The PDK used here is ASAP7 with modified .lib files: the timing, capacitance and power values were changed, while the .lef, .gds and wire RC files are unchanged. All results below are for the modified .lib, and differ from what the original PDK gives.

--- src/rtl/fetch_ctrl_pkg.sv ---
// Shared types and constants for the fetch-stage controller.
package fetch_ctrl_pkg;

  typedef enum logic [1:0] {
    FS_IDLE  = 2'd0,
    FS_RUN   = 2'd1,
    FS_DRAIN = 2'd2,
    FS_ERR   = 2'd3
  } fs_e;

  localparam logic [31:0] NOP_INST   = 32'h0000_0000;
  localparam int          SKID_DEPTH = 2;

  function automatic logic [31:0] word_align(input logic [31:0] a);
    return a & ~32'h0000_0003;
  endfunction

endpackage

--- src/rtl/fetch_skid.sv ---
// Two-entry FIFO between instruction memory and decode; flush beats push and pop.
module fetch_skid
  import fetch_ctrl_pkg::*;
(
  input  logic        clk,
  input  logic        rst,
  input  logic        push_i,
  input  logic [31:0] push_inst_i,
  input  logic [31:0] push_pc_i,
  input  logic        pop_i,
  input  logic        flush_i,
  output logic [1:0]  cnt_o,
  output logic [31:0] head_inst_o,
  output logic [31:0] head_pc_o
);

  logic [31:0] inst_q [SKID_DEPTH];
  logic [31:0] pc_q   [SKID_DEPTH];
  logic        rd_q, rd_d;
  logic        wr_q, wr_d;
  logic [1:0]  cnt_q, cnt_d;

  always_comb begin
    rd_d  = rd_q;
    wr_d  = wr_q;
    cnt_d = cnt_q;
    if (flush_i) begin
      rd_d  = 1'b0;
      wr_d  = 1'b0;
      cnt_d = 2'd0;
    end else begin
      if (push_i) wr_d = ~wr_q;
      if (pop_i)  rd_d = ~rd_q;
      if (push_i && !pop_i)      cnt_d = cnt_q + 2'd1;
      else if (pop_i && !push_i) cnt_d = cnt_q - 2'd1;
    end
  end

  always_ff @(posedge clk or posedge rst) begin
    if (rst) begin
      rd_q  <= 1'b0;
      wr_q  <= 1'b0;
      cnt_q <= 2'd0;
    end else begin
      rd_q  <= rd_d;
      wr_q  <= wr_d;
      cnt_q <= cnt_d;
    end
  end

  // Storage is not reset; the top masks the head while the FIFO is empty.
  always_ff @(posedge clk) begin
    if (push_i && !flush_i) begin
      inst_q[wr_q] <= push_inst_i;
      pc_q[wr_q]   <= push_pc_i;
    end
  end

  assign cnt_o       = cnt_q;
  assign head_inst_o = inst_q[rd_q];
  assign head_pc_o   = pc_q[rd_q];

endmodule

--- src/rtl/fetch_ctrl.sv ---
// Fetch controller: PC, req/ack sequencing, redirect squash, timeout and skid buffer.
// Define FETCH_PERF_EN to build the fetch/stall performance counters.
module fetch_ctrl
  import fetch_ctrl_pkg::*;
#(
  parameter logic [31:0] RESET_PC = 32'h0000_0000,
  parameter int          MAX_WAIT = 16
) (
  input  logic        clk,
  input  logic        rst,
  output logic        im_req,
  output logic [31:0] F_valP,
  input  logic        im_ack,
  input  logic [31:0] im_inst,
  input  logic        D_stall,
  input  logic        redirect,
  input  logic [31:0] redirect_pc,
  output logic        f_valid,
  output logic [31:0] f_inst,
  output logic [31:0] f_pc,
  output logic        f_err,
  output logic [31:0] fetch_cnt,
  output logic [31:0] stall_cnt
);

  localparam int WW = $clog2(MAX_WAIT + 1);

  fs_e         state_q, state_d;
  logic [31:0] pc_q, pc_d;
  logic [31:0] req_pc_q, req_pc_d;
  logic        req_q, req_d;
  logic        err_q, err_d;
  logic [WW-1:0] wait_q, wait_d;

  logic        ack_v, tmo, push, pop, flush;
  logic [1:0]  buf_cnt;
  logic [31:0] head_inst, head_pc;

  always_ff @(posedge clk or posedge rst) begin
    if (rst) begin
      state_q  <= FS_IDLE;
      pc_q     <= word_align(RESET_PC);
      req_pc_q <= word_align(RESET_PC);
      req_q    <= 1'b0;
      err_q    <= 1'b0;
      wait_q   <= '0;
    end else begin
      state_q  <= state_d;
      pc_q     <= pc_d;
      req_pc_q <= req_pc_d;
      req_q    <= req_d;
      err_q    <= err_d;
      wait_q   <= wait_d;
    end
  end

  assign ack_v = im_req && im_ack;
  assign tmo   = im_req && !ack_v && (wait_q == WW'(MAX_WAIT - 1));

  always_comb begin
    state_d  = state_q;
    pc_d     = pc_q;
    req_pc_d = req_pc_q;
    req_d    = req_q;
    err_d    = err_q;
    wait_d   = wait_q;
    push     = 1'b0;
    flush    = 1'b0;
    unique case (state_q)
      FS_IDLE: state_d = FS_RUN;
      FS_RUN, FS_DRAIN: begin
        req_d  = im_req && !ack_v;
        // Remember where the request went so a redirect cannot move it.
        if (im_req && !req_q) req_pc_d = pc_q;
        wait_d = (im_req && !ack_v) ? wait_q + WW'(1) : '0;
        if (tmo) begin
          state_d = FS_ERR;
          err_d   = 1'b1;
        end else if (redirect) begin
          pc_d    = word_align(redirect_pc);
          flush   = 1'b1;
          state_d = (im_req && !ack_v) ? FS_DRAIN : FS_RUN;
        end else if (ack_v) begin
          if (state_q == FS_RUN) begin
            push = 1'b1;
            pc_d = pc_q + 32'd4;
          end
          state_d = FS_RUN;
        end
      end
      default: ;
    endcase
  end

  always_comb begin
    im_req = 1'b0;
    unique case (state_q)
      FS_RUN:   im_req = req_q || (buf_cnt < 2'(SKID_DEPTH));
      FS_DRAIN: im_req = 1'b1;
      default:  im_req = 1'b0;
    endcase
  end

  assign F_valP  = req_q ? req_pc_q : pc_q;
  assign f_valid = (buf_cnt != 2'd0);
  assign pop     = f_valid && !D_stall && (state_q != FS_ERR);
  assign f_inst  = f_valid ? head_inst : NOP_INST;
  assign f_pc    = f_valid ? head_pc   : 32'h0;
  assign f_err   = err_q;

  fetch_skid u_skid (
    .clk         (clk),
    .rst         (rst),
    .push_i      (push),
    .push_inst_i (im_inst),
    .push_pc_i   (pc_q),
    .pop_i       (pop),
    .flush_i     (flush),
    .cnt_o       (buf_cnt),
    .head_inst_o (head_inst),
    .head_pc_o   (head_pc)
  );

`ifdef FETCH_PERF_EN
  logic [31:0] fetch_cnt_q, stall_cnt_q;

  always_ff @(posedge clk or posedge rst) begin
    if (rst) begin
      fetch_cnt_q <= 32'd0;
      stall_cnt_q <= 32'd0;
    end else begin
      if (push)               fetch_cnt_q <= fetch_cnt_q + 32'd1;
      if (f_valid && D_stall) stall_cnt_q <= stall_cnt_q + 32'd1;
    end
  end

  assign fetch_cnt = fetch_cnt_q;
  assign stall_cnt = stall_cnt_q;
`else
  assign fetch_cnt = 32'd0;
  assign stall_cnt = 32'd0;
`endif

endmodule
--- config.mk ---
export PLATFORM = asap7
export DESIGN_NAME = fetch_ctrl
export DESIGN_NICKNAME = d
export VERILOG_FILES = /design/src/rtl/fetch_ctrl_pkg.sv /design/src/rtl/fetch_skid.sv /design/src/rtl/fetch_ctrl.sv
export SDC_FILE = /design/constraint.sdc
export NUM_CORES = 1
export LEC_CHECK = 0
export BUFFER_PORTS_ARGS = -buffer_cell BUFx2_ASAP7_75t_R
export CORE_MARGIN = 0.75
export CORE_UTILIZATION = 45
export CORNER = TC
export CTS_CLUSTER_SIZE = 30
export DETAILED_ROUTE_END_ITERATION = 10
export GPL_TIMING_DRIVEN = 0
export PLACE_DENSITY = 0.69
export SETUP_SLACK_MARGIN = 30.0
export SLEW_MARGIN = 20
export SYNTH_ARGS = -nofsm -noshare
export SYNTH_HDL_FRONTEND = slang
export SYNTH_SLANG_ARGS = --single-unit
export TC_NLDM_LIB_FILES = /design/modified/asap7sc7p5t_AO_RVT_TT_nldm_211120.lib /design/modified/asap7sc7p5t_INVBUF_RVT_TT_nldm_220122.lib /design/modified/asap7sc7p5t_OA_RVT_TT_nldm_211120.lib /design/modified/asap7sc7p5t_SIMPLE_RVT_TT_nldm_211120.lib /design/modified/asap7sc7p5t_SEQ_RVT_TT_nldm_220123.lib
export TNS_END_PERCENT = 1
--- constraint.sdc ---
# times in ps, capacitances in fF
create_clock -name clk -period 370 [get_ports clk]
set_input_delay 18.5 -clock clk [delete_from_list [all_inputs] [get_ports clk]]
set_output_delay 18.5 -clock clk [all_outputs]
set_load 3 [all_outputs]
--- asap7_excerpts/config.mk ---
# From asap7/config.mk (excerpt)
# A value set with ?= is a default, which the design's own settings replace.
export DONT_USE_CELLS          = *x1p*_ASAP7* *xp*_ASAP7*
export DONT_USE_CELLS          += SDF* ICG*
export IO_PLACER_H             ?= M4
export IO_PLACER_V             ?= M5
export PLACE_DENSITY ?= 0.60
export MIN_ROUTING_LAYER       ?= M2
export MIN_CLK_ROUTING_LAYER   ?= M4
export MAX_ROUTING_LAYER       ?= M7
--- asap7_excerpts/tech.lef ---
# From asap7/lef/asap7_tech_1x_201209.lef (excerpt)
LAYER M2
  TYPE ROUTING ;
  DIRECTION HORIZONTAL ;
  WIDTH 0.018 ;
  PITCH 0.045 0.036 ;
END M2
LAYER M3
  TYPE ROUTING ;
  DIRECTION VERTICAL ;
  PITCH 0.036 ;
  WIDTH 0.018 ;
END M3
LAYER M4
  TYPE ROUTING ;
  DIRECTION HORIZONTAL ;
  PITCH 0.048 ;
  WIDTH 0.024 ;
END M4
LAYER M5
  TYPE ROUTING ;
  DIRECTION VERTICAL ;
  PITCH 0.048 ;
  WIDTH 0.024 ;
END M5
LAYER M6
  TYPE ROUTING ;
  DIRECTION HORIZONTAL ;
  PITCH 0.064 ;
  WIDTH 0.032 ;
END M6
LAYER M7
  TYPE ROUTING ;
  DIRECTION VERTICAL ;
  PITCH 0.064 ;
  WIDTH 0.032 ;
  TYPE ROUTING ;
  DIRECTION VERTICAL ;
END M7
# From asap7/lef/asap7sc7p5t_28_R_1x_220121a.lef (excerpt)
SITE asap7sc7p5t
  CLASS CORE ;
  SIZE 0.054 BY 0.270 ;
END asap7sc7p5t
--- asap7_excerpts/setRC.tcl ---
# From asap7/setRC.tcl (excerpt)
# kohm/um and fF/um, for estimates until the routed wires are extracted.
set_layer_rc -layer M2 -resistance 4.62311E-02 -capacitance 1.84542E-01
set_layer_rc -layer M3 -resistance 3.63251E-02 -capacitance 1.53955E-01
set_layer_rc -layer M4 -resistance 2.03083E-02 -capacitance 1.89434E-01
set_layer_rc -layer M5 -resistance 1.93005E-02 -capacitance 1.71593E-01
set_layer_rc -layer M6 -resistance 1.18619E-02 -capacitance 1.76146E-01
set_layer_rc -layer M7 -resistance 1.25311E-02 -capacitance 1.47030E-01
set_wire_rc -signal -resistance 3.23151E-02 -capacitance 1.73323E-01
set_wire_rc -clock -resistance 5.13971E-02 -capacitance 1.44549E-01
--- asap7_excerpts/modified/cells.lib ---
/* Modified .lib (not the original ASAP7 values) */
/* Excerpt of the modified library that the flow read. It holds, for a selection of cell families,
   the type with the most total area after synthesis (run 1). It also covers part of the worst setup
   path after synthesis (run 1). Some of that path's arcs have their delay table, with only the
   index points near the path's slews and loads. Where several tables fit an arc's edges, the
   slowest sets its delay; tables that set no delay on this path are left out. Further tables are
   examples, with their first few index points only. All files have the units and conditions of the
   first. Everything else is left out. */
/* /design/modified/asap7sc7p5t_AO_RVT_TT_nldm_211120.lib (modified) */
library (asap7sc7p5t_AO_RVT_TT_nldm_211120) {
  delay_model : table_lookup;
  capacitive_load_unit (1,ff);
  leakage_power_unit : "1pW";
  time_unit : "1ps";
  voltage_unit : "1V";
  nom_voltage : 0.7;
  lu_table_template (delay_template_7x7_x1) {
    variable_1 : input_net_transition;
    variable_2 : total_output_net_capacitance;
  }
  cell (AO21x1_ASAP7_75t_R) {
    area : 0.08748;
    leakage_power () {
      value : 50.9599;
    }
    pin (Y) {
      direction : output;
      function : "(A1 * A2) + (B)";
      timing () {
        related_pin : "A1";
        timing_sense : positive_unate;
        timing_type : combinational;
        cell_rise (delay_template_7x7_x1) {
          index_1 ("5, 10");
          index_2 ("0.72, 1.44, 2.88");
          values ( \
            "11.7799, 14.092, 18.2934", \
            "12.5627, 14.8737, 19.0711" \
          );
        }
      }
    }
    pin (A1) {
      direction : input;
      capacitance : 0.639429;
    }
    pin (A2) {
      direction : input;
      capacitance : 0.655523;
    }
    pin (B) {
      direction : input;
      capacitance : 0.656348;
    }
  }
}
/* /design/modified/asap7sc7p5t_INVBUF_RVT_TT_nldm_220122.lib (modified) */
library (asap7sc7p5t_INVBUF_RVT_TT_nldm_211120) {
  lu_table_template (delay_template_7x7_x1) {
    variable_1 : input_net_transition;
    variable_2 : total_output_net_capacitance;
  }
  power_lut_template (power_template_7x7_x1) {
    variable_1 : input_transition_time;
    variable_2 : total_output_net_capacitance;
  }
  cell (BUFx2_ASAP7_75t_R) {
    area : 0.0729;
    leakage_power () {
      value : 77.7628;
    }
    pin (Y) {
      direction : output;
      function : "A";
      internal_power () {
        related_pin : "A";
        rise_power (power_template_7x7_x1) {
          index_1 ("5, 10");
          index_2 ("1.44, 2.88");
          values ( \
            "0.163365, 0.171178", \
            "0.159939, 0.167103" \
          );
        }
      }
    }
    pin (A) {
      direction : input;
      capacitance : 0.470166;
    }
  }
  cell (BUFx6f_ASAP7_75t_R) {
    area : 0.1458;
    pin (Y) {
      direction : output;
      function : "A";
      timing () {
        related_pin : "A";
        timing_sense : positive_unate;
        timing_type : combinational;
        cell_fall (delay_template_7x7_x1) {
          index_1 ("10, 20");
          index_2 ("2.88, 5.76, 11.52, 23.04");
          values ( \
            "16.0941, 18.1419, 21.5703, 27.6868", \
            "19.347, 21.3658, 24.7945, 30.8965" \
          );
        }
      }
    }
    pin (A) {
      direction : input;
      capacitance : 1.05853;
    }
  }
  cell (INVx1_ASAP7_75t_R) {
    area : 0.04374;
    leakage_power () {
      value : 34.788;
    }
    pin (Y) {
      direction : output;
      function : "!A";
      timing () {
        related_pin : "A";
        timing_sense : negative_unate;
        timing_type : combinational;
        cell_rise (delay_template_7x7_x1) {
          index_1 ("5, 10, 20");
          index_2 ("0.72, 1.44");
          values ( \
            "7.25251, 10.3333", \
            "9.13433, 12.1967", \
            "12.1729, 16.032" \
          );
        }
      }
    }
    pin (A) {
      direction : input;
      capacitance : 0.712917;
    }
  }
}
/* /design/modified/asap7sc7p5t_OA_RVT_TT_nldm_211120.lib (modified) */
library (asap7sc7p5t_OA_RVT_TT_nldm_211120) {
  lu_table_template (delay_template_7x7_x1) {
    variable_1 : input_net_transition;
    variable_2 : total_output_net_capacitance;
  }
  cell (OA211x2_ASAP7_75t_R) {
    area : 0.11664;
    pin (Y) {
      direction : output;
      function : "(A1 * B * C) + (A2 * B * C)";
      timing () {
        related_pin : "B";
        timing_sense : positive_unate;
        timing_type : combinational;
        when : "(A1 * !A2 * C)";
        cell_rise (delay_template_7x7_x1) {
          index_1 ("20, 40");
          index_2 ("2.88, 5.76, 11.52");
          values ( \
            "38.8544, 46.5998, 60.2898", \
            "44.0596, 51.8492, 65.564" \
          );
        }
      }
    }
    pin (A1) {
      direction : input;
      capacitance : 0.507616;
    }
    pin (A2) {
      direction : input;
      capacitance : 0.537584;
    }
    pin (B) {
      direction : input;
      capacitance : 0.409564;
    }
    pin (C) {
      direction : input;
      capacitance : 0.420632;
    }
  }
  cell (OA21x2_ASAP7_75t_R) {
    area : 0.10206;
    leakage_power () {
      value : 99.5803;
    }
    pin (Y) {
      direction : output;
      function : "(A1 * B) + (A2 * B)";
    }
    pin (A1) {
      direction : input;
      capacitance : 0.576871;
    }
    pin (A2) {
      direction : input;
      capacitance : 0.608287;
    }
    pin (B) {
      direction : input;
      capacitance : 0.59556;
    }
  }
}
/* /design/modified/asap7sc7p5t_SIMPLE_RVT_TT_nldm_211120.lib (modified) */
library (asap7sc7p5t_SIMPLE_RVT_TT_nldm_211120) {
  lu_table_template (delay_template_7x7_x1) {
    variable_1 : input_net_transition;
    variable_2 : total_output_net_capacitance;
  }
  power_lut_template (power_template_7x7_x1) {
    variable_1 : input_transition_time;
    variable_2 : total_output_net_capacitance;
  }
  cell (AND2x2_ASAP7_75t_R) {
    area : 0.08748;
    leakage_power () {
      value : 119.829;
    }
    pin (Y) {
      direction : output;
      function : "(A * B)";
    }
    pin (A) {
      direction : input;
      capacitance : 0.536492;
    }
    pin (B) {
      direction : input;
      capacitance : 0.584217;
    }
  }
  cell (AND4x2_ASAP7_75t_R) {
    area : 0.11664;
    pin (Y) {
      direction : output;
      function : "(A * B * C * D)";
      timing () {
        related_pin : "C";
        timing_sense : positive_unate;
        timing_type : combinational;
        cell_rise (delay_template_7x7_x1) {
          index_1 ("5, 10");
          index_2 ("1.44, 2.88");
          values ( \
            "44.9256, 50.9499", \
            "46.302, 52.3063" \
          );
        }
      }
      timing () {
        related_pin : "D";
        timing_sense : positive_unate;
        timing_type : combinational;
        cell_rise (delay_template_7x7_x1) {
          index_1 ("10, 20");
          index_2 ("1.44, 2.88, 5.76");
          values ( \
            "46.7326, 52.7387, 62.4746", \
            "48.7385, 54.7577, 64.4985" \
          );
        }
      }
    }
    pin (A) {
      direction : input;
      capacitance : 0.659453;
    }
    pin (B) {
      direction : input;
      capacitance : 0.611782;
    }
    pin (C) {
      direction : input;
      capacitance : 0.609038;
    }
    pin (D) {
      direction : input;
      capacitance : 0.628056;
    }
  }
  cell (NAND2x1_ASAP7_75t_R) {
    area : 0.08748;
    leakage_power () {
      value : 69.339;
    }
    pin (Y) {
      direction : output;
      function : "(!A) + (!B)";
      timing () {
        related_pin : "A";
        timing_sense : negative_unate;
        timing_type : combinational;
        cell_rise (delay_template_7x7_x1) {
          index_1 ("5, 10");
          index_2 ("0.72, 1.44");
          values ( \
            "7.05643, 9.07208", \
            "8.2229, 10.3047" \
          );
        }
      }
      internal_power () {
        related_pin : "B";
        rise_power (power_template_7x7_x1) {
          index_1 ("5, 10, 20");
          index_2 ("0.72, 1.44");
          values ( \
            "0.312171, 0.324589", \
            "0.29989, 0.309619", \
            "0.287741, 0.295144" \
          );
        }
      }
    }
    pin (A) {
      direction : input;
      capacitance : 1.12881;
    }
    pin (B) {
      direction : input;
      capacitance : 1.12898;
    }
  }
  cell (NOR2x1_ASAP7_75t_R) {
    area : 0.08748;
    leakage_power () {
      value : 43.4933;
    }
    pin (Y) {
      direction : output;
      function : "(!A * !B)";
    }
    pin (A) {
      direction : input;
      capacitance : 0.871183;
    }
    pin (B) {
      direction : input;
      capacitance : 0.884947;
    }
  }
  cell (NOR2x2_ASAP7_75t_R) {
    area : 0.1458;
    pin (Y) {
      direction : output;
      function : "(!A * !B)";
      timing () {
        related_pin : "A";
        timing_sense : negative_unate;
        timing_type : combinational;
        cell_rise (delay_template_7x7_x1) {
          index_1 ("10, 20, 40");
          index_2 ("1.44, 2.88, 5.76");
          values ( \
            "10.9319, 13.8412, 19.5567", \
            "13.3093, 16.5588, 22.3175", \
            "16.4824, 20.3832, 27.1956" \
          );
        }
      }
    }
    pin (A) {
      direction : input;
      capacitance : 1.67979;
    }
    pin (B) {
      direction : input;
      capacitance : 1.78422;
    }
  }
  cell (OR3x1_ASAP7_75t_R) {
    area : 0.08748;
    leakage_power () {
      value : 78.0413;
    }
    pin (Y) {
      direction : output;
      function : "(A) + (B) + (C)";
      timing () {
        related_pin : "A";
        timing_sense : positive_unate;
        timing_type : combinational;
        cell_rise (delay_template_7x7_x1) {
          index_1 ("5, 10, 20, 40");
          index_2 ("0.72, 1.44");
          values ( \
            "9.44634, 11.6191", \
            "10.6361, 12.8048", \
            "12.6773, 14.8513", \
            "15.3617, 17.5894" \
          );
        }
      }
    }
    pin (A) {
      direction : input;
      capacitance : 0.514613;
    }
    pin (B) {
      direction : input;
      capacitance : 0.481164;
    }
    pin (C) {
      direction : input;
      capacitance : 0.481413;
    }
  }
  cell (TIEHIx1_ASAP7_75t_R) {
    area : 0.04374;
    leakage_power () {
      value : 0.68393;
    }
    pin (H) {
      direction : output;
      function : "1";
    }
  }
  cell (XNOR2x2_ASAP7_75t_R) {
    area : 0.16038;
    leakage_power () {
      value : 134.826;
    }
    pin (Y) {
      direction : output;
      function : "(A * B) + (!A * !B)";
      timing () {
        related_pin : "A";
        timing_sense : positive_unate;
        timing_type : combinational;
        when : "B";
        cell_rise (delay_template_7x7_x1) {
          index_1 ("5, 10, 20");
          index_2 ("1.44, 2.88, 5.76");
          values ( \
            "17.205, 20.1086, 25.0949", \
            "18.1121, 21.0153, 26.0027", \
            "19.8784, 22.772, 27.7408" \
          );
        }
      }
    }
    pin (A) {
      direction : input;
      capacitance : 0.943475;
    }
    pin (B) {
      direction : input;
      capacitance : 0.912138;
    }
  }
}
/* /design/modified/asap7sc7p5t_SEQ_RVT_TT_nldm_220123.lib (modified) */
library (asap7sc7p5t_SEQ_RVT_TT_nldm_220123) {
  lu_table_template (delay_template_7x7) {
    variable_1 : input_net_transition;
    variable_2 : total_output_net_capacitance;
  }
  power_lut_template (passive_power_template_7x1) {
    variable_1 : input_transition_time;
  }
  cell (DFFASRHQNx1_ASAP7_75t_R) {
    area : 0.37908;
    pin (QN) {
      direction : output;
      function : "IQN";
      timing () {
        related_pin : "CLK";
        timing_sense : non_unate;
        timing_type : rising_edge;
        cell_fall (delay_template_7x7) {
          index_1 ("5, 10");
          index_2 ("0.72, 1.44");
          values ( \
            "35.5751, 39.5304", \
            "36.7389, 40.7034" \
          );
        }
      }
    }
    pin (CLK) {
      direction : input;
      capacitance : 0.513818;
    }
    pin (D) {
      direction : input;
      capacitance : 0.623464;
    }
    pin (RESETN) {
      direction : input;
      capacitance : 0.821167;
    }
    pin (SETN) {
      direction : input;
      capacitance : 1.19819;
    }
    ff (IQN,IQNN) {
      clear : "!SETN";
      clocked_on : "CLK";
      next_state : "!D";
      preset : "!RESETN";
    }
  }
  cell (DFFHQNx1_ASAP7_75t_R) {
    area : 0.2916;
    leakage_power () {
      value : 140.14;
    }
    pin (QN) {
      direction : output;
      function : "IQN";
    }
    pin (CLK) {
      direction : input;
      capacitance : 0.526957;
      internal_power () {
        when : "(!D * !QN)";
        fall_power (passive_power_template_7x1) {
          index_1 ("5, 10");
          values ( \
            "0.929616, 0.924056" \
          );
        }
      }
    }
    pin (D) {
      direction : input;
      capacitance : 0.620292;
    }
    ff (IQN,IQNN) {
      clocked_on : "CLK";
      next_state : "!D";
    }
  }
}
Results with the modified .lib:
# Word level (Yosys, flattened, before mapping)

Memory sizes are Yosys's and may differ from the RTL's.
Index checks and enable logic that the tools add are counted.
W data, S select, Z words.

Flip-flop bits (word level): 77
RAM bits: 128
Bits of input ports: 69
Output and inout bits: 163
Logic and storage cells: 83
Memories kept: 2

$add $sub $neg: 4
$lt $le $gt $ge: 1
Equal/unequal tests: 5
Multiplexer cells: 30
Bitwise gates (word level): 3
Reduce and logical (&&, ||, !) cells: 29

Memory list:

| memory        | words | width | rd ports | clocked after Yosys merged registers in | wr ports | line             | source |
|---|---|---|---|---|---|---|---|
| u_skid.inst_q | 2     | 32    | 1        | 0                                       | 1        | fetch_skid.sv:17 | `logic [31:0] inst_q [SKID_DEPTH];` |
| u_skid.pc_q   | 2     | 32    | 1        | 0                                       | 1        | fetch_skid.sv:18 | `logic [31:0] pc_q [SKID_DEPTH];` |

Operators with widths:

| kind                    | number |
|---|---|
| $mux W32                | 6 |
| $add A32 B3 Y32 const B | 1 |
| $mux W1                 | 14 |
| $mux W2                 | 7 |
| $reduce_bool A2 Y1      | 6 |
| $logic_and A1 B1 Y1     | 9 |
| $logic_not A1 Y1        | 6 |
| $reduce_and A2 Y1       | 3 |
| $add A5 B1 Y5 const B   | 1 |
| $eq A5 B4 Y1 const B    | 1 |
| $mux W5                 | 1 |
| $ne A4 B4 Y1 const B    | 1 |
| $pmux W2 S2             | 1 |
| $reduce_and A4 Y1       | 1 |
| $not A1 Y1              | 3 |
| $reduce_bool A3 Y1      | 1 |
| $add A2 B1 Y2 const B   | 1 |
| $eq A2 B1 Y1 const B    | 1 |
| $eq A2 B2 Y1 const B    | 1 |
| $logic_not A2 Y1        | 1 |
| $lt A2 B2 Y1 const B    | 1 |
| $ne A2 B2 Y1 const B    | 1 |
| $pmux W1 S2             | 1 |
| $reduce_or A2 Y1        | 1 |
| other kinds (2)         | 2 |

# Longest topological paths before layout

Gate-level depths: netlist (run 1).

Depth after elaboration: 14
Gate-level depth with buffers: 9
Gate-level depth less buffers: 6

# By module

From an unflattened synthesis (run 1), not the netlist that was laid out.

Cell total of the unflattened synthesis: 1249
Area, all modules: 157.347 sq um

By module, submodules not included:

| module     | instances | cells an instance | area each (sq um) |
|---|---|---|---|
| fetch_skid | 1         | 647               | 84.418 |
| fetch_ctrl | 1         | 602               | 72.929 |

# Worst setup path before layout (run 1)

No wires, ideal clock.

Kind: register -> register
Start: register wait_q[0]
End: register pc_q[31]
Library setup time: 17.3 ps
Arrival: 262.2 ps
Required time: 352.7 ps
Slack: 90.6 ps
Stages on the path, launching flop included: 9
Path buffers: 2
Clock period less this slack: 279.4 ps
Path through: DFFASRHQNx1 -> BUFx6f -> NOR2x2 -> AND4x2 -> OA211x2 -> OA21x2 -> BUFx6f -> OR3x1 -> AND4x2

Cells in the longest elaborated chain, start to end: 4

Ends and longest elaborated chain:

| what                               | line             | source |
|---|---|---|
| start, declared                    | fetch_ctrl.sv:33 | `logic [WW-1:0] wait_q, wait_d;` |
| start signal, assigned             | fetch_ctrl.sv:53 | `wait_q <= wait_d;` |
| $eq A5 B4 Y1                       | fetch_ctrl.sv:58 | `assign tmo = im_req && !ack_v && (wait_q == WW'(MAX_WAIT - 1));` |
| $logic_and A1 B1 Y1                | fetch_ctrl.sv:58 |  |
| $not A1 Y1 (no source line)        | -                |  |
| $reduce_and A4 Y1 (no source line) | -                |  |
| end signal, assigned               | fetch_ctrl.sv:42 | `pc_q <= word_align(RESET_PC);` |
| end signal, assigned               | fetch_ctrl.sv:49 | `pc_q <= pc_d;` |
| end, declared                      | fetch_ctrl.sv:29 | `logic [31:0] pc_q, pc_d;` |

Every way passes these cells.
A chain may end at the register's enable or synchronous reset.

# Worst setup path after layout (run 1)

Start: register req_q
End: register pc_q[26]

Cells in the longest elaborated chain, start to end: 8
Elaborated cells on any way between the ends: 9

Ends and longest elaborated chain:

| what                                 | line             | source |
|---|---|---|
| start, declared                      | fetch_ctrl.sv:31 | `logic req_q, req_d;` |
| start signal, assigned               | fetch_ctrl.sv:51 | `req_q <= req_d;` |
| $logic_or A1 B1 Y1 *                 | fetch_ctrl.sv:98 | `FS_RUN: im_req = req_q \|\| (buf_cnt < 2'(SKID_DEPTH));` |
| $pmux W1 S2 *                        | fetch_ctrl.sv:97 | `unique case (state_q)` |
| $logic_and A1 B1 Y1                  | fetch_ctrl.sv:57 | `assign ack_v = im_req && im_ack;` |
| $logic_not A1 Y1                     | fetch_ctrl.sv:58 |  |
| $logic_and A1 B1 Y1 (2 in a row)     | fetch_ctrl.sv:58 |  |
| $not A1 Y1 (no source line)          | -                |  |
| $reduce_and A4 Y1 (no source line) * | -                |  |

Every way passes the cells marked *; elsewhere a longest branch is shown, timed or not.

# Use of the excerpt's cells after synthesis (run 1)

Cells by type:

| cell type        | number | total area (sq um) |
|---|---|---|
| DFFHQNx1         | 124    | 36.158 |
| DFFASRHQNx1      | 73     | 27.673 |
| NAND2x1          | 139    | 12.160 |
| BUFx2            | 145    | 10.570 |
| OA21x2           | 101    | 10.308 |
| AO21x1           | 106    | 9.273 |
| OA211x2          | 67     | 7.815 |
| AND2x2           | 65     | 5.686 |
| INVx1            | 102    | 4.461 |
| NOR2x1           | 42     | 3.674 |
| OR3x1            | 35     | 3.062 |
| BUFx6f           | 5      | 0.729 |
| XNOR2x2          | 4      | 0.642 |
| AND4x2           | 2      | 0.233 |
| NOR2x2           | 1      | 0.146 |
| TIEHIx1          | 1      | 0.044 |
| other types (20) | 147    | 16.723 |
| total            | 1159   | 149.358 |

# Cell delays on the worst setup path before layout (run 1)

No wires, ideal clock.

Kind: register -> register
Launch clock arrival: 0.0 ps

Arcs:

| cell type   | pins    | edge in and out | input transition (ps) | load (fF) | cell delay (ps) | output arrival (ps) |
|---|---|---|---|---|---|---|
| DFFASRHQNx1 | CLK->QN | rise->fall      | 0.0                   | 1.06      | 36.3            | 36.3 |
| BUFx6f      | A->Y    | fall->fall      | 16.5                  | 5.98      | 20.4            | 56.6 |
| NOR2x2      | A->Y    | fall->rise      | 10.5                  | 1.62      | 11.4            | 68.1 |
| AND4x2      | D->Y    | rise->rise      | 18.3                  | 1.96      | 50.6            | 118.6 |
| OA211x2     | B->Y    | rise->rise      | 24.4                  | 3.73      | 42.3            | 160.9 |
| OA21x2      | A1->Y   | rise->rise      | 27.1                  | 1.06      | 30.1            | 191.0 |
| BUFx6f      | A->Y    | rise->rise      | 12.4                  | 6.57      | 18.4            | 209.4 |
| OR3x1       | A->Y    | rise->rise      | 12.7                  | 0.61      | 10.9            | 220.2 |
| AND4x2      | C->Y    | rise->rise      | 6.5                   | 0.62      | 41.9            | 262.2 |

Arrival: 262.2 ps
Required time: 352.7 ps
Slack: 90.6 ps

Results with the modified .lib:
==> results by group, run 1 <==
Status
  • Status: complete, no violations

Timing
  • Hold Slack: 3.38 ps
  • RSZ-0062 raised after global routing: no
  • Final cycle utilization of the critical path: 84.5%
  • F_max: 3200 MHz
  • # setup viols final: 0
  • Tmin final: 313 ps
  • Clock Skews: 7.12 ps
  • Setup TNS: 0 ps
  • Max-Slew Margin vs Limit: 74.5%
  • Worst-Margin Slew: 81.6 ps
  • Fin. Hold Viols: 0
  • Final setup margin: 57.2 ps
  • Final Slew Violations: 0

Yosys
  • Area contributors post-synth: DFFHQNx1, DFFASRHQNx1, NAND2x1
  • Synth top cells by count: BUFx2, NAND2x1, DFFHQNx1, AO21x1, INVx1
  • Syn Area/Cell: 0.129 um2
  • Synth Register Bits: 197
  • Distinct cells, synth: 36
  • Fraction of registers with async set/reset: 37.1%
  • YS warnings: 1
  • Post-Syn Instances: 1159
  • Sequential area share after synthesis: 42.7%
  • Count leader, synth: BUFx2
  • Yosys top cell by area: DFFHQNx1
  • Post-Syn Area: 149 um2
  • Ys flop type: DFFHQNx1
  • Share of the synthesized area in the top cell type: 24.2%

Final layout
  • Share of layout cells above drive strength 1: 47.7%
  • Area growth from synthesis to layout: 28.7%
  • Post-route insts no fill: 1824
  • Fin area: 192 um2
  • N_diodes: 0
  • Fill count: 1822
  • Net count, final: 1746

Global route
  • GR peak layer: M2
  • Grt ovf: 0
  • Grt M3 use: 23.5%
  • M2 Resource Use GR: 26.9%
  • Vias in the first global route: 11200
  • Tot GR Track Use: 11.5%
  • GRT M4 Usage: 2.63%
  • First-pass GRT wire length: 5690 um
  • Largest net degree at the start of global routing: 32

Clock tree
  • Worst-skew pair later-pin latency: 78 ps
  • # resized after CTS: 0
  • Clock transition at the registers of the reported paths: 19 ps
  • Post-CTS Setup Inserts: 0
  • H-tree depth: 4
  • Root buf cell: BUFx4
  • CTS buffer count: 17
  • CTS Buffer Depth: 2
  • Sink Count: 197
  • CTS tree: done
  • Hold buffers post-CTS: 194

Worst setup path
  • Worst r2r path cells: 8
  • Critical path startpoint category: register
  • Worst setup path category: reg -> reg
  • Endpoint class of the critical path: register
  • CP arrival: 376 ps
  • Worst setup path start: req_q
  • CP max FO: 10
  • Critical Path RT: 433 ps
  • FF-to-FF Start: req_q

Floorplan
  • Die height: 19.7 um
  • Ports: 232
  • Die width: 19.7 um
  • Core area: 329 um2
  • Die ar.: 389 um2
  • Initial Util: 45.4%
  • Row count: 67

Drt
  • Total Wirelength: 3670 um
  • M3 routed WL: 1800 um
  • Final ANT Viol Nets: 0
  • DR pass1 iterations: 4
  • Routed length on M4: 374 um
  • M2 Wirelength: 1370 um
  • Vias: 12200
  • First DRT Iteration DRCs: 273
  • Drt wl/cell: 2.01 um
  • Remaining DRCs: 0
  • Vias/cell: 6.66

Hold path
  • Min-delay src: redirect_pc[30]
  • Worst hold path cell count: 5
  • HP Class: in -> reg

Power
  • P_leak: 93.9 nW
  • Pwr/cell area: 25400 nW/um2
  • Max VDD drop: 6460 uV

Place
  • Placed wire-length estimate: 2570 um
  • PortBufs: 160
  • Pre-CTS worst setup slack: 64.6 ps
  • Placed insts: 1594
  • Routability cong.: 0.567
  • Area after DPL: 172 um2

Job
  • Max-cap viol count: 0
==> kinds of logic after synthesis <==
| family | share of synthesized area [%] |
|---|---|
| AOI/OAI and AO/OA | 25.9 |
| xor gates and xnor gates | 0.644 |
| buffers and inverters | 11.2 |
| DFF | 42.7 |
| other | 0.0586 |
| and+or+nand+nor | 19.5 |
==> registers in the layout, indices dropped and copies added, names as in the netlist <==
register,flops
u_skid.pc_q,60
req_pc_q,30
u_skid.rd_q,1
u_skid.wr_q,1
pc_q,30
f_err,1
wait_q,5
u_skid.inst_q,64
state_q,2
req_q,1
u_skid.cnt_o,2
==> area by class of cell <==
type,instances,area [um2],area share (%)
Clock buffer,18,3.51,1.83
Tap cell,134,3.91,2.03
Sequential cell,197,63.8,33.2
Multi-Input combinational cell,697,68.7,35.7
Clock inverter,14,2.67,1.39
Timing Repair Buffer,360,26.7,13.9
Inverter,104,4.61,2.40
Buffer,159,12.1,6.32
Tie cell,141,6.17,3.21
==> per-stage QoR <==
step | utilization [%] | power [mW]
2_1_floorplan | - | 3.90
3_3_place_gp | 51.9 | 4.30
4_1_cts | 58.3 | 4.88
6_report | 58.4 | 4.88
3_5_place_dp | 52.2 | 4.32
5_1_grt | 58.4 | 5.01
==> power by group <==
part	internal, mW	switching (mW)
Combinational	1.20	1.08
Sequential	1.86	0.227
Clock	0.217	0.292
==> critical path, cell delays in order, from the launching register on <==
cell and delay, ps:
DFFASRHQNx1 40, BUFx6f 19, INVx2 14, OA211x2 46, OA211x2 50, OAI21x1 38, BUFx3 38, BUFx4f 33
AO21x1 16
==> cells in the final DEF (no fill, tap or decap), types with 2 or more instances in the layout <==
cell and count:
OA21x2 101, INVx1 101, NOR2x1 42, BUFx10 16, AO21x1 106, BUFx4f 2, INVx4 2, XNOR2x2 4
DFFHQNx1 124, TIELOx1 68, AOI21x1 43, INVx2 3, OR4x1 9, AND2x2 65, DFFASRHQNx1 73, OR2x2 9
OR3x1 35, BUFx16f 2, INVx8 2, AO22x1 20, CKINVDCx6p67 4, AOI22x1 6, XOR2x2 2, NAND2x1 139
TIEHIx1 73, INVx5 3, BUFx3 7, OR5x1 4, AND3x1 18, OAI21x1 9, OA211x2 67, AND4x2 2
AO32x1 6, BUFx2 503, BUFx6f 6, OAI22x1 4
==> final timing paths <==
path,endpoint,slack [ps]
max in group asynchronous,pc_q[13],306
worst max-delay path,pc_q[26],57
worst max register to register,pc_q[26],57
worst min-delay path,pc_q[30],3
worst min register to register,u_skid.pc_q[0][18],36
min in group asynchronous,req_pc_q[18],16
==> metal layers <==
layer,up-vias,share of wire (%)
M7,-,0
M6,0,0
M5,0,3.2
M4,141,10
M3,808,49
M2,6522,37
M1,4685,-
No activity file was read; power rests on OpenSTA's default activity.
==> run 2: changes to the inputs <==
- PLACE_DENSITY: 0.69 -> 0.71
- clock period: 370 -> 285 ps (I/O delays scaled with it)
Results with the modified .lib:
==> run 2 against run 1 <==
Compared with the run above:
- count of clock-buffer cells in the layout stayed put
- clock power is 29% higher
- register-to-register slack worse by 49 ps
- maximum frequency is 13% higher
- die area stayed put
- global-route usage is 0.16 points higher
- sequential share of layout area is 1.0 points lower
- critical path type unchanged
- non-clock buffer count is 51 higher
- worst setup slack worse by 49 ps
- via count is 2.9% higher
- worst hold slack better by 0.45 ps
- first-iteration DRC count is 1.5% lower
==> results by group, run 2 (synthesis gave the netlist of run 1 again) <==
Floorplan
  • Core area: 329 um2
  • Ports: 232
  • Die width: 19.7 um
  • Die height: 19.7 um
  • Initial Util: 45.4%
  • Row count: 67
  • Die ar.: 389 um2

Final layout
  • Multi-input gate area: 69.0 um2
  • Biggest register: u_skid.inst_q
  • Share of layout cells above drive strength 1: 49.6%
  • Fill count: 1695
  • Post-layout util: 60.2%
  • Net count, final: 1797
  • N_diodes: 0
  • Commonest non-fill, non-tap cells in the layout: BUFx2, NAND2x1, DFFHQNx1, AO21x1, OA21x2
  • Largest regs: u_skid.inst_q x64, u_skid.pc_q x60
  • Fin area: 198 um2
  • Max FFs per register: 64
  • Most common cell after layout, fill and taps aside: BUFx2
  • FF/Latch Area: 63.8 um2
  • Area growth from synthesis to layout: 32.7%

Timing
  • Max-Slew Margin vs Limit: 69.2%
  • F_max: 3610 MHz
  • RSZ-0062 raised after global routing: yes
  • Tmin final: 277 ps
  • Final setup margin: 7.73 ps
  • Worst-Margin Slew: 98.6 ps
  • # setup viols final: 0
  • Final cycle utilization of the critical path: 97.3%
  • Fin. Hold Viols: 0
  • Final Slew Violations: 0
  • Clock Skews: 5.36 ps

Drt
  • Vias: 12500
  • Drt wl/cell: 2.00 um
  • DR pass1 iterations: 3
  • Final ANT Viol Nets: 0
  • Remaining DRCs: 0
  • Total Wirelength: 3740 um
  • Vias/cell: 6.67
  • First DRT Iteration DRCs: 269

Worst setup path
  • Worst r2r path cells: 9
  • CP max FO: 6
  • CP peak stage delay: 44 ps
  • CP dominant cell by count: BUFx6f
  • Critical Path RT: 346 ps
  • Endpoint class of the critical path: register
  • CP arrival: 338 ps
  • FF-to-FF Start: pc_q[4]
  • Worst setup path category: reg -> reg
  • Critical path startpoint category: register
  • Worst reg2reg setup slack: 8 ps
  • Slowest-stage cell, CP: AND4x2
  • Crit path cell chain: BUFx6f > OR5x1 > BUFx6f > OR3x1 > BUFx6f > OR3x2 > OR4x1 > NAND3x1 > AND4x2
  • Reg2reg end: pc_q[31]

Hold path
  • HP Class: in -> reg
  • Min-delay src: im_inst[28]
  • Worst hold path cell count: 5
  • Worst Hold Path EP: u_skid.inst_q[0][28]

Clock tree
  • Root buf cell: BUFx4
  • Worst-skew pair later-pin latency: 77 ps
  • CTS Buffer Depth: 2
  • H-tree depth: 4
  • CTS tree: done
  • Clock transition at the registers of the reported paths: 19 ps
  • CTS buffer count: 17
  • Sink Count: 197

Job
  • Max-cap viol count: 0

Global route
  • First-pass GRT wire length: 5790 um
  • Grt ovf: 0
  • Vias in the first global route: 11400
  • Largest net degree at the start of global routing: 29
  • Tot GR Track Use: 11.6%

Place
  • PortBufs: 160
  • Routability cong.: 0.571
  • Area after DPL: 172 um2
  • Placed wire-length estimate: 2560 um
  • Pre-CTS worst setup slack: -16.4 ps

Power
  • P_leak: 99.2 nW
  • Tot Pwr: 6.38 mW
  • Max VDD drop: 8680 uV
  • Pwr/cell area: 32200 nW/um2

Status
  • Status: complete, no violations
run 2: layout make-up:
class | instances | share of cell area [%]
clock buffer | 18 | 1.74
buffer | 159 | 6.66
inverter | 104 | 2.37
multi-input combinational | 697 | 34.8
tap | 134 | 1.97
sequential | 197 | 32.2
clock inverter | 14 | 1.48
timing repair buffer | 411 | 15.7
tie | 141 | 3.11
run 2: worst max path at each step:
stage,from,end,slack (ps),depth (start not counted)
6_report,pc_q[4],pc_q[31],8,9
5_1_grt,state_q[0],pc_q[9],3,9
4_1_cts,pc_q[4],pc_q[31],9,9
3_5_place_dp,req_q,pc_q[8],-16,8
3_3_place_gp,rst,req_pc_q[7],-48,2
2_1_floorplan,wait_q[0],pc_q[31],12,8
run 2: worst max-delay path: cells and delay by family, from the launching register on:
| kind | cells | cell delay (ps) |
|---|---|---|
| buffers and inverters | 3 | 50 |
| AND/OR/NAND/NOR | 6 | 168 |
| flip-flops | 1 | 42 |
run 2: report_power, final:
| group | switching (mW) | leakage [nW] | internal [mW] |
|---|---|---|---|
| logic | 1.41 | 69.7 | 1.59 |
| clock network | 0.380 | 4.37 | 0.279 |
| registers | 0.294 | 25.2 | 2.42 |
run 2: stage by stage:
step	setup TNS [ps]	hold WS [ps]	instances
floorplan	0	20.0	1298
global placement	-3256	36.2	1592
detailed placement	-191	36.2	1594
CTS	0	0.0422	1866
global route	0	0.198	1875
finish	0	3.83	1875
run 2: layer usage:
| metal | part of all wire [%] | wire [um] | vias up | global-route usage (%) |
|---|---|---|---|---|
| M1 | - | - | 4787 | - |
| M2 | 36 | 1360 | 6706 | 27.4 |
| M3 | 49 | 1840 | 887 | 23.7 |
| M4 | 12 | 438 | 133 | 3.18 |
| M5 | 2.7 | 101 | 0 | 2.50 |
| M6 | 0 | 0 | 0 | 0 |
| M7 | 0 | 0 | - | 0 |
run 2: what timing repair did:
item / in CTS / in global routing
gates cloned: 2 / 1
hold buffers: 217 / 7
pin swaps: 10 / 3
endpoints found under the setup margin: 241 / 247
endpoints found under the hold margin: 135 / 7
setup buffers: 21 / 1
gates resized for setup: 34 / 18
